File: src/rtl/iob_gpio_irq.sv
`default_nettype none
// +----------------------------------------------------------------------+
// | iob_gpio_irq: GPIO block with debounced inputs and edge interrupts   |
// | Revision: 1.0                                                        |
// +----------------------------------------------------------------------+
module iob_gpio_irq #(
    parameter int GPIO_W = 32,
    parameter int DATA_W = 32,
    parameter int ADDR_W = 5,
    parameter int DEB_W  = 16
) (
    input  logic                  clk,
    input  logic                  rst,
    input  logic                  iob_valid,
    input  logic [ADDR_W-1:0]     iob_addr,
    input  logic [DATA_W-1:0]     iob_wdata,
    input  logic [DATA_W/8-1:0]   iob_wstrb,
    output logic [DATA_W-1:0]     iob_rdata,
    output logic                  iob_ready,
    input  logic [GPIO_W-1:0]     gpio_input,
    output logic [GPIO_W-1:0]     gpio_output,
    output logic [GPIO_W-1:0]     gpio_output_enable,
    output logic                  irq
);

    localparam int c_STRB_W = DATA_W / 8;

    logic [GPIO_W-1:0] r_out, r_oe, r_irq_en, r_rise_en, r_fall_en, r_pend;
    logic [DEB_W-1:0]  r_deb_div, r_cnt;
    logic [GPIO_W-1:0] r_sync1, r_sync2, r_samp, r_filt, r_filt_d;
    logic              r_ready;
    logic [DATA_W-1:0] r_rdata;

    logic [DATA_W-1:0] w_bmask;
    logic [31:0]       w_word;
    logic              w_wr;
    logic              w_wr_out, w_wr_oe, w_wr_deb, w_wr_ien, w_wr_rise, w_wr_fall, w_wr_pend;
    logic [GPIO_W-1:0] w_gmask, w_gdata;
    logic [DEB_W-1:0]  w_dmask, w_ddata;
    logic [DATA_W-1:0] w_rd_val;
    logic              w_tick;
    logic [GPIO_W-1:0] w_stable, w_rise, w_fall, w_set, w_clr;

    // Expand byte strobes into a bit mask for the merged register writes.
    genvar gi;
    generate
        for (gi = 0; gi < c_STRB_W; gi++) begin : g_bmask
            assign w_bmask[8*gi +: 8] = {8{iob_wstrb[gi]}};
        end
    endgenerate

    assign w_word    = 32'(iob_addr >> 2);
    assign w_wr      = iob_valid & (|iob_wstrb);
    assign w_wr_out  = w_wr & (w_word == 32'd0);
    assign w_wr_oe   = w_wr & (w_word == 32'd1);
    assign w_wr_deb  = w_wr & (w_word == 32'd3);
    assign w_wr_ien  = w_wr & (w_word == 32'd4);
    assign w_wr_rise = w_wr & (w_word == 32'd5);
    assign w_wr_fall = w_wr & (w_word == 32'd6);
    assign w_wr_pend = w_wr & (w_word == 32'd7);

    assign w_gmask = w_bmask[GPIO_W-1:0];
    assign w_gdata = iob_wdata[GPIO_W-1:0];
    assign w_dmask = w_bmask[DEB_W-1:0];
    assign w_ddata = iob_wdata[DEB_W-1:0];

    always_comb begin
        w_rd_val = '0;
        case (w_word)
            32'd0:   w_rd_val[GPIO_W-1:0] = r_out;
            32'd1:   w_rd_val[GPIO_W-1:0] = r_oe;
            32'd2:   w_rd_val[GPIO_W-1:0] = r_filt;
            32'd3:   w_rd_val[DEB_W-1:0]  = r_deb_div;
            32'd4:   w_rd_val[GPIO_W-1:0] = r_irq_en;
            32'd5:   w_rd_val[GPIO_W-1:0] = r_rise_en;
            32'd6:   w_rd_val[GPIO_W-1:0] = r_fall_en;
            32'd7:   w_rd_val[GPIO_W-1:0] = r_pend;
            default: w_rd_val = '0;
        endcase
    end

    always_ff @(posedge clk or negedge rst) begin
        if (!rst) begin
            r_ready <= 1'b0;
            r_rdata <= '0;
        end else begin
            r_ready <= iob_valid;
            r_rdata <= (iob_valid && !w_wr) ? w_rd_val : '0;
        end
    end

    always_ff @(posedge clk or negedge rst) begin
        if (!rst) begin
            r_out     <= '0;
            r_oe      <= '0;
            r_deb_div <= '0;
            r_irq_en  <= '0;
            r_rise_en <= '0;
            r_fall_en <= '0;
        end else begin
            if (w_wr_out)  r_out     <= (r_out     & ~w_gmask) | (w_gdata & w_gmask);
            if (w_wr_oe)   r_oe      <= (r_oe      & ~w_gmask) | (w_gdata & w_gmask);
            if (w_wr_deb)  r_deb_div <= (r_deb_div & ~w_dmask) | (w_ddata & w_dmask);
            if (w_wr_ien)  r_irq_en  <= (r_irq_en  & ~w_gmask) | (w_gdata & w_gmask);
            if (w_wr_rise) r_rise_en <= (r_rise_en & ~w_gmask) | (w_gdata & w_gmask);
            if (w_wr_fall) r_fall_en <= (r_fall_en & ~w_gmask) | (w_gdata & w_gmask);
        end
    end

    // A bit is accepted only when it reads the same on two consecutive ticks.
    assign w_tick   = (r_deb_div != '0) && (r_cnt == r_deb_div);
    assign w_stable = ~(r_sync2 ^ r_samp);

    always_ff @(posedge clk or negedge rst) begin
        if (!rst) begin
            r_sync1  <= '0;
            r_sync2  <= '0;
            r_samp   <= '0;
            r_filt   <= '0;
            r_filt_d <= '0;
            r_cnt    <= '0;
        end else begin
            r_sync1  <= gpio_input;
            r_sync2  <= r_sync1;
            r_filt_d <= r_filt;
            if (w_wr_deb) begin
                r_cnt <= '0;
            end else if (r_deb_div == '0) begin
                r_cnt  <= '0;
                r_filt <= r_sync2;
            end else if (w_tick) begin
                r_cnt  <= '0;
                r_samp <= r_sync2;
                r_filt <= (r_filt & ~w_stable) | (r_sync2 & w_stable);
            end else begin
                r_cnt <= r_cnt + {{(DEB_W-1){1'b0}}, 1'b1};
            end
        end
    end

    assign w_rise = r_filt & ~r_filt_d;
    assign w_fall = ~r_filt & r_filt_d;
    assign w_set  = (w_rise & r_rise_en) | (w_fall & r_fall_en);
    assign w_clr  = w_wr_pend ? (w_gdata & w_gmask) : '0;

    // Clear is applied first so a simultaneous new event wins.
    always_ff @(posedge clk or negedge rst) begin
        if (!rst) begin
            r_pend <= '0;
        end else begin
            r_pend <= (r_pend & ~w_clr) | w_set;
        end
    end

    assign iob_ready          = r_ready;
    assign iob_rdata          = r_rdata;
    assign gpio_output        = r_out;
    assign gpio_output_enable = r_oe;
    assign irq                = |(r_pend & r_irq_en);

endmodule
`default_nettype wire
File: config.mk
export PLATFORM = ihp-sg13g2
export DESIGN_NAME = iob_gpio_irq
export DESIGN_NICKNAME = d
export VERILOG_FILES = /design/src/rtl/iob_gpio_irq.sv
export SDC_FILE = /design/constraint.sdc
export NUM_CORES = 1
export LEC_CHECK = 0
export ABC_AREA = 1
export BUFFER_PORTS_ARGS = -buffer_cell sg13g2_buf_2
export CAP_MARGIN = 25
export CORE_MARGIN = 35
export CORE_UTILIZATION = 53
export DETAILED_ROUTE_END_ITERATION = 10
export PLACE_DENSITY = 0.83
export SETUP_SLACK_MARGIN = 0.3
export SYNTH_ARGS = -nofsm -noshare
export SYNTH_HDL_FRONTEND = slang
export SYNTH_SLANG_ARGS = --single-unit
File: constraint.sdc
create_clock -name clk -period 1.4 [get_ports clk]
set_input_delay 0.14 -clock clk [delete_from_list [all_inputs] [get_ports clk]]
set_output_delay 0.14 -clock clk [all_outputs]
set_load 0.02 [all_outputs]
# --- Word level (Yosys, flattened, before mapping) ---
# Index checks and enable logic that the tools add are counted.
word_totals:
  reg_bits: 417
  in_bits: 76
  word_cells: 87
classes:
  addsub: 1
  n_eq_ne: 8
  n_mux: 9
  bitwise: 43
  reduce_logical: 11
op_table:
  columns: ["op", "n"]
  rows:
  - ["$and A32 B32 Y32", 14]
  - ["$or A32 B32 Y32", 8]
  - ["$not A32 Y32", 6]
  - ["$mux W32", 4]
  - ["$pmux W16 S8", 1]
  - ["$pmux W16 S7", 1]
  - ["$mux W16", 3]
  - ["$and A16 B16 Y16", 2]
  - ["$logic_not A32 Y1", 1]
  - ["$reduce_or A32 Y1", 1]
  - ["$xor A32 B32 Y32", 1]
  - ["$add A16 B1 Y16 const B", 1]
  - ["$eq A16 B16 Y1", 1]
  - ["$logic_not A16 Y1", 1]
  - ["$not A16 Y16", 1]
  - ["$or A16 B16 Y16", 1]
  - ["$reduce_bool A16 Y1", 1]
  - ["$eq A3 B3 Y1 const B", 4]
  - ["$and A1 B1 Y1", 8]
  - ["$eq A3 B2 Y1 const B", 2]
  - ["$reduce_or A4 Y1", 1]
  - ["$eq A3 B1 Y1 const B", 1]
  - ["$reduce_and A3 Y1", 1]
  - ["$logic_and A1 B1 Y1", 2]
  - ["4 further kinds", 5]

# --- Logic depth before layout (Yosys ltp) ---
# Gate-level depths: netlist (run 1).
depth:
  ltp_word: 7
  ltp_mapped: 14

# --- Worst setup path after synthesis (run 1) ---
# OpenSTA, ideal clock, no wires.
synth_path:
  path_type: "register -> register"
  startpoint: "reg r_cnt[0]"
  endpoint: "reg r_cnt[15]"
  setup_time_ns: 0.119
  arrival_time_ns: 1.200
  required_ns: 1.281
  path_slack_ns: 0.081
  stages_incl_launch_ff: 10
  path_buffers: 0
  synth_period_minus_slack_ns: 1.319
  cell_sequence: "dfrbpq_1 -> nand2_2 -> nor3_2 -> nand4_1 -> nor3_2 -> nand4_1 -> nor3_2 -> nand2_2 -> nand2b_2 -> nor2b_2"
synth_via:
  elab_chain_len: 5
synth_lines:
  columns: ["item", "line", "text"]
  rows:
  - ["from (decl)", "29", "logic [DEB_W-1:0] r_deb_div, r_cnt;"]
  - ["from (signal assigned)", "136", "r_cnt <= r_cnt + {{(DEB_W-1){1'b0}}, 1'b1};"]
  - ["parallel branches: the longest is 2 deep, another holds $add A16 B1 Y16", null, null]
  - ["$mux W16 *", "131", "end else if (w_tick) begin"]
  - ["$mux W16 *", "128", "end else if (r_deb_div == '0) begin"]
  - ["$mux W16 *", "126", "if (w_wr_deb) begin"]
# Mark *: on every way between the ends.
# A chain may end at the register's enable or synchronous reset.

# --- Worst setup path in the final report (run 1) ---
layout_path:
  startpoint: "reg r_deb_div[6]"
  endpoint: "reg r_filt[0]"
layout_via:
  elab_chain_len: 4
layout_lines:
  columns: ["item", "line", "text"]
  rows:
  - ["from (decl)", "29", null]
  - ["from (signal assigned)", "103", "if (w_wr_deb) r_deb_div <= (r_deb_div & ~w_dmask) | (w_ddata & w_dmask);"]
  - ["$eq A16 B16 Y1 or $reduce_bool A16 Y1 (tied branches)", "111", "assign w_tick = (r_deb_div != '0) && (r_cnt == r_deb_div);"]
  - ["$logic_and A1 B1 Y1", "111", null]
  - ["$reduce_bool A2 Y1 (no line)", null, null]
  - ["$reduce_and A2 Y1 (no line)", null, null]
  - ["to (signal assigned)", "130", "r_filt <= r_sync2;"]
  - ["to (signal assigned)", "134", "r_filt <= (r_filt & ~w_stable) | (r_sync2 & w_stable);"]
  - ["to (decl)", "30", "logic [GPIO_W-1:0] r_sync1, r_sync2, r_samp, r_filt, r_filt_d;"]
# Parallel ways exist; a longest one is shown, timed or not.

==> out/metrics.cfg, run 1 <==
[outcome]
outcome=finished, violations left
failed_checks=setup timing

[floorplanning]
start_util=0.542
die-area_sq_mm=0.100
chipHeight_um=317
fp.dieW_um=317
fp-row-count=64
tap_cells=0
io_pins=174
core_sq_mm=0.0596

[power_and_ir_drop]
power_frac_seq=0.595
leakagePower_nw=1550
switchingPower_w=0.00753
vdd.ir_drop.worst_v=0.0128
p_per_area_mw_per_mm2=876
pwr-share-comb=0.130
p_int_w=0.0279
swShare=0.213
p_clk_frac=0.275

[route]
vias_per_cell=6.85
wirelength_metal2_um=37500
via_count=15800
drt_first_iter_violations=1270
drcViolationCount=0
wl_metal4_um=6480
routedWlPerCell_um=33.5
drt_wl_total_um=77400
drtAntennaViolNets=0
dr_wl_metal3_um=33300
firstDrtPassIters=5

[clock_network]
cts_root_buf=buf_8
cts_max_path_buffers=3
numCtsBuffers=62
cts_sinks=417
cts_tree=done
clk_pin_slew_worst_paths_ns=0.03
clk_latency_ns=0.34
cts.htree.levels=3

[sta]
rsz0062_at_grt=yes
hold_viol=0
slew_headroom=0.866
setup_viol=81
final.min_clock_period_ns=1.56
skew_ns=0.00959
drv_fanout=0
setup_tns_ns=-7.88
holdWs_ns=0.0691
fin_ws_ns=-0.163
fmax_ghz=0.640
worst_pin_slew_ns=0.336
final-max-slew-violation-count=0
period_share=1.12

[logic_synthesis]
yosysTopAreaCell=dfrbpq_1
synth-xor-area-share=0.00495
synth.cell_area_sq_mm=0.0323
synthesis.nets=1890
synth_top_area_share=0.633
muxShareOfSynthArea=0
synth_seq_area_share=0.633
yosys_most_used_dff=dfrbpq_1
synth_most_common_cell=dfrbpq_1
synthSimpleGateAreaFrac=0.149
synth_comb_area_leader=compound AO/OA/AOI/OAI gates
synthCells=1814
synth_warnings=1
syn_area_per_cell_sq_um=17.8
synth-seq-cells=417
synth_compound_area_frac=0.160
ys_types=27
netlist_top_cells_count=417 x dfrbpq_1, 347 x o21ai_1, 302 x nand2_1
synth_area_leaders=dfrbpq_1 63%, o21ai_1 9.8%, nand2_1 6.8%

[layout]
final_nets=2383
fin_util=0.678
diodes=0
area_growth_pct=25.2
drive_above_1_share=0.203
fin_cells=2310

[min_path]
whs_path_depth=3
min_path_type=in -> reg

[place]
placedCellCount=2174
globalplace.congestion=0.533
dpl.hpwl_um=57400
dp_slack_ns=-0.0767
port-buffer-count=171

[grt]
antenna_found_initial=0
grt_max_degree=9
grt_pass1_wl_um=113000
grt_pass1_vias=15300
grt_overflow=0
grt_use_total=0.0970

[critical_path]
critPathKind=reg -> reg
cp.required_ns=1.59
path_common_cell=nand2_2
path_cells=buf_1 -> a22oi_1 -> nand4_1 -> nor4_2 -> buf_2 -> nand2_2 -> nand2_2 -> nand2_2 -> buf_8 -> buf_16 -> buf_16 -> o21ai_1
worstSetupStartpointType=flip-flop
crit_path_end_kind=flip-flop
crit_fanout=5
slowest_stage=dfrbpq_2
r2r_cells=12
worst_ep_arrival_time_ns=1.75
slowest_delay_ns=0.21

[job]
max-cap-violations=0

[cell families after synthesis]
group / after synthesis
AND/OR/NAND/NOR: 589
buffers and inverters: 267
AO/OA/AOI/OAI: 530
flip-flops: 417
XOR/XNOR: 11
[power by group through the flow]
stage	Clock [W]	Combinational (W)	Sequential, W
2_1_floorplan	0	0.00247	0.0207
3_3_place_gp	0	0.00391	0.0209
3_5_place_dp	0	0.00409	0.0210
4_1_cts	0.00971	0.00443	0.0210
5_1_grt	0.0101	0.00505	0.0212
6_report	0.00973	0.00461	0.0211
[routing by layer]
metal,vias to the layer above,global-route usage,part of all wire
Metal5,-,0,0.0011
Metal3,913,0.150,0.43
Metal2,7383,0.240,0.48
Metal4,21,0.00762,0.084
Metal1,7505,-,-
[cell usage in the layout, fill, tap and decap left out, types with 17 or more instances in the layout]
cell type	synthesis	final
a22oi_1	70	70
nand2_1	302	263
a21oi_1	70	70
nor3_2	4	17
buf_2	48	228
and2_1	52	52
buf_8	0	35
nor3_1	40	27
dlygate4sd3_1	0	33
nand2_2	2	41
buf_1	50	201
nand2b_1	59	59
inv_1	169	158
nand3_1	54	54
o21ai_1	347	347
dfrbpq_2	0	27
nor2_1	42	36
buf_4	0	24
dfrbpq_1	417	390
a221oi_1	33	33
buf_16	0	72
[stage by stage]
stage / cell area (sq um) / total power, W
2_1_floorplan: 32800 / 0.0231
3_3_place_gp: 35900 / 0.0248
3_5_place_dp: 35900 / 0.0251
4_1_cts: 40200 / 0.0351
5_1_grt: 40400 / 0.0364
6_report: 40400 / 0.0354
[state kept, by name, indices dropped and copies added (netlist names), 32 cells and up]
register            count
gpio_output_enable     32
r_rise_en              32
r_sync2                32
iob_rdata              32
r_samp                 32
r_sync1                32
gpio_output            32
r_fall_en              32
r_irq_en               32
r_pend                 32
r_filt_d               32
r_filt                 32
[repair_timing]
item                                   CTS  global route
setup endpoints to repair               82            98
setup buffers                           26            10
resized for setup                      107            25
endpoints found under the hold margin   33             0
pin swaps                               41            16
hold buffers                            33             0
[critical path: cells and delay by family (launching register included)]
kind	cells	cell delay (ns)
AOI/OAI and AO/OA	2	0.21
buffers and inverters	5	0.49
DFF	1	0.21
and+or+nand+nor	5	0.49
[path summary, 6_finish.rpt]
check / start / endpoint / slack, ns
setup / recovery: r_deb_div[6] / r_filt[0] / -0.16
hold reg to reg: r_sync1[4] / r_sync2[4] / 0.19
hold / removal: iob_wdata[13] / r_pend[13] / 0.07
max in group asynchronous: rst / r_sync1[4] / 0.71
min in group asynchronous: rst / r_rise_en[26] / 0.20
setup reg to reg: r_deb_div[6] / r_filt[0] / -0.16
[final cells by class]
type | count | area, sq um
sequential | 417 | 20500
clock inverter | 1 | 5.44
clock buffer | 66 | 2800
inverter | 169 | 960
multi-input combinational | 1130 | 10400
fill | 2550 | 19200
timing repair buffer | 527 | 5710
No activity file was read; power rests on OpenSTA's default activity.
==> run 2, diff against run 1 <==
Clock period 1.4 ns to 1.3 ns, I/O delays scaled along.
==> out/metrics.cfg, run 2 (synthesis results as in run 1) <==
[sta]
final-max-slew-violation-count=0  ; unchanged
worst_pin_slew_ns=0.274  ; -0.0620 ns
skew_ns=0.0120  ; +0.00243 ns
fmax_ghz=0.672  ; +5.1%
drv_fanout=0  ; unchanged
rsz0062_at_grt=yes
hold_viol=0  ; unchanged
period_share=1.14  ; +0.0276
final.min_clock_period_ns=1.49  ; -0.0758 ns
setup_viol=81  ; unchanged
slew_headroom=0.891  ; +0.0247
fin_ws_ns=-0.187  ; -0.0242 ns

[route]
drcViolationCount=0  ; unchanged
drt_first_iter_violations=1508  ; +19%
wl_metal4_um=7010  ; +8.0%
via_count=16000  ; +1.0%
drt_wl_total_um=79400  ; +2.5%
firstDrtPassIters=4  ; -1
routedWlPerCell_um=34.0  ; +1.6%
wirelength_metal2_um=39100  ; +4.2%
drtAntennaViolNets=0  ; unchanged
vias_per_cell=6.86  ; +0.10%
dr_wl_metal3_um=33100  ; -0.63%

[critical_path]
worst_ep_arrival_time_ns=1.67  ; -0.08 ns
cp.required_ns=1.49  ; -0.10 ns
slowest_stage=dfrbpq_2
slowest_delay_ns=0.20  ; about the same
path_common_cell=nand2_2
crit_path_end_kind=flip-flop
critPathKind=reg -> reg
path_cells=xor2_1 -> nor4_2 -> nand4_1 -> nor2_2 -> nand2_2 -> nand2_2 -> nand2_2 -> buf_8 -> buf_16 -> buf_16 -> o21ai_1
worstSetupStartpointType=flip-flop
crit_fanout=8  ; +3

[layout]
fin_util=0.687  ; +0.00859
num-fill-cells=2479  ; -2.8%
final_common_cell=dfrbpq_1
layout_common_cells=395 x dfrbpq_1, 347 x o21ai_1, 256 x nand2_1, 247 x buf_2, 192 x buf_1
drive_above_1_share=0.219  ; +0.0153
area_growth_pct=26.7
regArea_sq_mm=0.0205  ; about the same
final_nets=2404  ; +0.88%
diodes=0  ; unchanged
multi_input_area_sq_mm=0.0105  ; +0.40%
fin_cells=2331  ; +0.91%

[place]
port-buffer-count=171  ; unchanged
dpl.hpwl_um=58900  ; +2.6%
placedCellCount=2200  ; +1.2%
globalplace.congestion=0.523  ; -1.9%

[grt]
antenna_found_initial=0  ; unchanged
grt_use_total=0.0972  ; +0.000209
grt_pass1_vias=15100  ; -1.6%
grt_max_degree=9  ; unchanged
grt_pass1_wl_um=113000  ; -0.24%
grt_overflow=0  ; unchanged

[power_and_ir_drop]
p_per_area_mw_per_mm2=933  ; +6.5%
vdd.ir_drop.worst_v=0.0245  ; +92%
leakagePower_nw=1540  ; -0.65%

[clock_network]
clk_latency_ns=0.34  ; about the same
cts_sinks=417  ; unchanged
cts_max_path_buffers=3  ; unchanged
cts_root_buf=buf_8
clk_pin_slew_worst_paths_ns=0.03  ; about the same
cts_tree=done
cts.htree.levels=3  ; unchanged
numCtsBuffers=62  ; unchanged

[job]
max-cap-violations=0  ; unchanged

[floorplanning]
fp-row-count=64  ; unchanged
io_pins=174  ; unchanged
die-area_sq_mm=0.100  ; unchanged
fp.dieW_um=317  ; unchanged
chipHeight_um=317  ; unchanged
tap_cells=0  ; unchanged
core_sq_mm=0.0596  ; unchanged
start_util=0.542  ; unchanged

[outcome]
outcome=finished, violations left
failed_checks=setup timing

[min_path]
min_path_type=in -> reg

==> run 2: cell count changes in the layout (fill, tap and decap cells not counted), moves of 4 or more <==
cell | previous run | this run
nand2_2 | 41 | 48
buf_8 | 35 | 42
buf_1 | 201 | 192
buf_2 | 228 | 247
nand2_1 | 263 | 256
dfrbpq_1 | 390 | 395
buf_16 | 72 | 76
dfrbpq_2 | 27 | 22
inv_1 | 158 | 152
inv_2 | 9 | 13
==> run 2: worst paths after layout <==
check | endpoint | startpoint | slack [ns] | cells past startpoint
worst max-delay path | r_filt[18] | r_deb_div[10] | -0.19 | 11
max in group asynchronous | gpio_output_enable[19] | rst | 0.59 | 5
worst min register to register | r_sync2[5] | r_sync1[5] | 0.19 | 0
worst max register to register | r_filt[18] | r_deb_div[10] | -0.19 | 11
min in group asynchronous | r_samp[25] | rst | 0.08 | 1
worst min-delay path | r_pend[13] | iob_wdata[13] | 0.07 | 3
==> run 2: critical path, delay by kind of cell (launching register included) <==
| kind | cells | cell delay [ns] |
|---|---|---|
| and+or+nand+nor | 6 | 0.64 |
| AOI/OAI and AO/OA | 1 | 0.11 |
| xor gates and xnor gates | 1 | 0.11 |
| DFF | 1 | 0.20 |
| buffers and inverters | 3 | 0.27 |
==> run 2: where the power goes <==
part | internal [W] | switching, W
Clock | 0.00683 | 0.00360
Sequential | 0.0209 | 0.00177
Combinational | 0.00229 | 0.00274
Total | 0.0301 | 0.00811
==> run 2: timing repair <==
action | in CTS | in global routing
pin swaps | 23 | 41
setup buffers | 18 | 13
hold buffers | 33 | 0
endpoints found under the setup margin | 130 | 210
hold endpoints to repair | 33 | 0
gates resized for setup | 66 | 99
==> run 2: metrics by stage <==
stage          hold WS [ns]  setup TNS [ns]  power, W  cell area (sq um)  setup WS, ns
6_report             0.0653          -10.96    0.0382              40900        -0.187
5_1_grt              0.0192          -16.12    0.0393              40900        -0.254
4_1_cts              0.0222           -6.72    0.0378              40000        -0.133
3_5_place_dp          0.184          -14.42    0.0272              36200        -0.239
3_3_place_gp          0.184           -7.40    0.0269              36100        -0.128
2_1_floorplan         0.162               0    0.0250              33000       0.00309
==> run 2: metal layers <==
layer   vias up  share of wire  track usage
Metal5        -         0.0019            0
Metal2     7485           0.49        0.245
Metal3      950           0.42        0.147
Metal4       25          0.088      0.00720
Metal1     7522              -            -
==> run 2: cell type report <==
type | count | area share
clock buffers | 66 | 0.0684
clock inverters | 1 | 0.000133
inverters | 169 | 0.0241
multi-input cells | 1130 | 0.256
flip-flops and latches | 417 | 0.500
repair buffers | 548 | 0.151
==> run 3, diff against run 2 <==
Settings changed: RECOVER_POWER set to 100.
==> out/metrics.cfg, run 3 (synthesis results as in run 1) <==
[sta]
slew_headroom=0.877  ; -0.0133
skew_ns=0.0104  ; -0.00159 ns
setup_viol=90  ; +11%
drv_fanout=0  ; unchanged
hold_viol=0  ; unchanged
fmax_ghz=0.677  ; +0.74%
final-max-slew-violation-count=0  ; unchanged
period_share=1.14  ; -0.00841
rsz0062_at_grt=yes
worst_pin_slew_ns=0.308  ; +0.0333 ns
final.min_clock_period_ns=1.48  ; -0.0109 ns
fin_ws_ns=-0.176  ; +0.0109 ns

[grt]
grt_use_total=0.0972  ; unchanged
grt_pass1_wl_um=113000  ; unchanged
antenna_found_initial=0  ; unchanged
grt_max_degree=9  ; unchanged
grt_pass1_vias=15100  ; unchanged
grt_overflow=0  ; unchanged

[power_and_ir_drop]
p_per_area_mw_per_mm2=941  ; +0.86%
leakagePower_nw=1540  ; about the same
vdd.ir_drop.worst_v=0.0290  ; +19%

[min_path]
whs_path_depth=3  ; unchanged
min_path_type=in -> reg
min_delay_worst_endpoint=r_pend[13]
worstHoldStart=iob_wdata[13]

[layout]
regArea_sq_mm=0.0205  ; unchanged
final_common_cell=dfrbpq_1
drive_above_1_share=0.148  ; -0.0708
fin_cells=2331  ; unchanged
num-fill-cells=2577  ; +4.0%
final_nets=2404  ; unchanged
layout_common_cells=395 x dfrbpq_1, 349 x buf_1, 347 x o21ai_1, 259 x nand2_1, 155 x inv_1
diodes=0  ; unchanged
multi_input_area_sq_mm=0.0105  ; -0.19%
area_growth_pct=25.2
postLayoutCellArea_sq_mm=0.0404  ; -1.2%

[critical_path]
cp.required_ns=1.49  ; about the same
r2r_cells=10  ; -1
worstSetupStartpointType=flip-flop
critPathKind=reg -> reg
reg2reg_to=r_samp[27]
r2r_slack_ns=-0.18  ; about the same
crit_fanout=8  ; unchanged
reg2reg_from=r_deb_div[10]
crit_path_end_kind=flip-flop
worst_ep_arrival_time_ns=1.67  ; about the same
crit_start=r_deb_div[10]

[clock_network]
cts_root_buf=buf_8
numCtsBuffers=62  ; unchanged
cts_sinks=417  ; unchanged
clk_pin_slew_worst_paths_ns=0.03  ; about the same
cts_tree=done
cts.htree.levels=3  ; unchanged
clk_latency_ns=0.33  ; about the same
cts_max_path_buffers=3  ; unchanged

[floorplanning]
tap_cells=0  ; unchanged
fp.dieW_um=317  ; unchanged
die-area_sq_mm=0.100  ; unchanged
chipHeight_um=317  ; unchanged
io_pins=174  ; unchanged
start_util=0.542  ; unchanged
fp-row-count=64  ; unchanged
core_sq_mm=0.0596  ; unchanged

[route]
drt_wl_total_um=79200  ; -0.22%
firstDrtPassIters=5  ; +1
wl_metal4_um=6950  ; -0.80%
via_count=16100  ; +0.71%
dr_wl_metal3_um=33200  ; +0.38%
vias_per_cell=6.90  ; +0.71%
routedWlPerCell_um=34.0  ; -0.22%
drtAntennaViolNets=0  ; unchanged
drcViolationCount=0  ; unchanged
wirelength_metal2_um=38900  ; -0.59%
drt_first_iter_violations=1429  ; -5.2%

[job]
max-cap-violations=0  ; unchanged

[outcome]
failed_checks=setup timing
outcome=finished, violations left

[place]
dpl.hpwl_um=58900  ; unchanged
dpl_cell_area_sq_mm=0.0362  ; unchanged
port-buffer-count=171  ; unchanged
globalplace.congestion=0.523  ; unchanged
placedCellCount=2200  ; unchanged

[run 3: where the power goes]
part           switching [W]  internal (W)
Clock                0.00360       0.00683
Sequential           0.00177        0.0209
Combinational        0.00273       0.00218
Total                0.00810        0.0299
[run 3: area by class of cell]
| cell class | instances | area share |
|---|---|---|
| Timing Repair Buffer | 548 | 0.141 |
| Clock inverter | 1 | 0.000135 |
| Inverter | 169 | 0.0241 |
| Clock buffer | 66 | 0.0692 |
| Multi-Input combinational cell | 1130 | 0.259 |
| Sequential cell | 417 | 0.507 |
[run 3: repair_timing]
item / 4_1_cts / 5_1_grt
hold buffers: 33 / 0
setup endpoints to repair: 130 / 210
endpoints found under the hold margin: 33 / 0
resized for setup: 66 / 99
pin swaps: 23 / 41
setup buffers: 18 / 13
[run 3: worst max-delay path: stages (launching register included)]
cell and delay, ns:
dfrbpq_2 0.20, xor2_1 0.11, nor4_2 0.16, nand4_1 0.16, nor2_2 0.12, nand3_1 0.10
buf_4 0.12, buf_8 0.09, buf_16 0.08, buf_16 0.07, o21ai_1 0.10
[run 3: worst max-delay path by stage]
stage | endpoint | slack, ns | cells after the start
4_1_cts | r_samp[18] | -0.13 | 11
2_1_floorplan | r_cnt[15] | 0.003 | 9
3_3_place_gp | r_filt[7] | -0.13 | 11
3_5_place_dp | r_samp[18] | -0.24 | 10
6_report | r_samp[27] | -0.18 | 10
5_1_grt | r_samp[18] | -0.25 | 11
[run 3: metal layers]
| metal | share of wire | GRT usage |
|---|---|---|
| Metal5 | 0.0016 | 0 |
| Metal4 | 0.088 | 0.00720 |
| Metal3 | 0.42 | 0.147 |
| Metal2 | 0.49 | 0.245 |
[run 3: metrics by stage]
step	hold WS, ns	util	setup WS [ns]	power (W)	setup TNS (ns)
floorplan	0.162	-	0.00309	0.0250	0
global placement	0.184	0.607	-0.128	0.0269	-7.40
detailed placement	0.184	0.607	-0.239	0.0272	-14.42
CTS	0.0222	0.671	-0.133	0.0378	-6.72
global route	0.0192	0.678	-0.254	0.0391	-17.07
finish	0.0683	0.678	-0.176	0.0380	-10.37
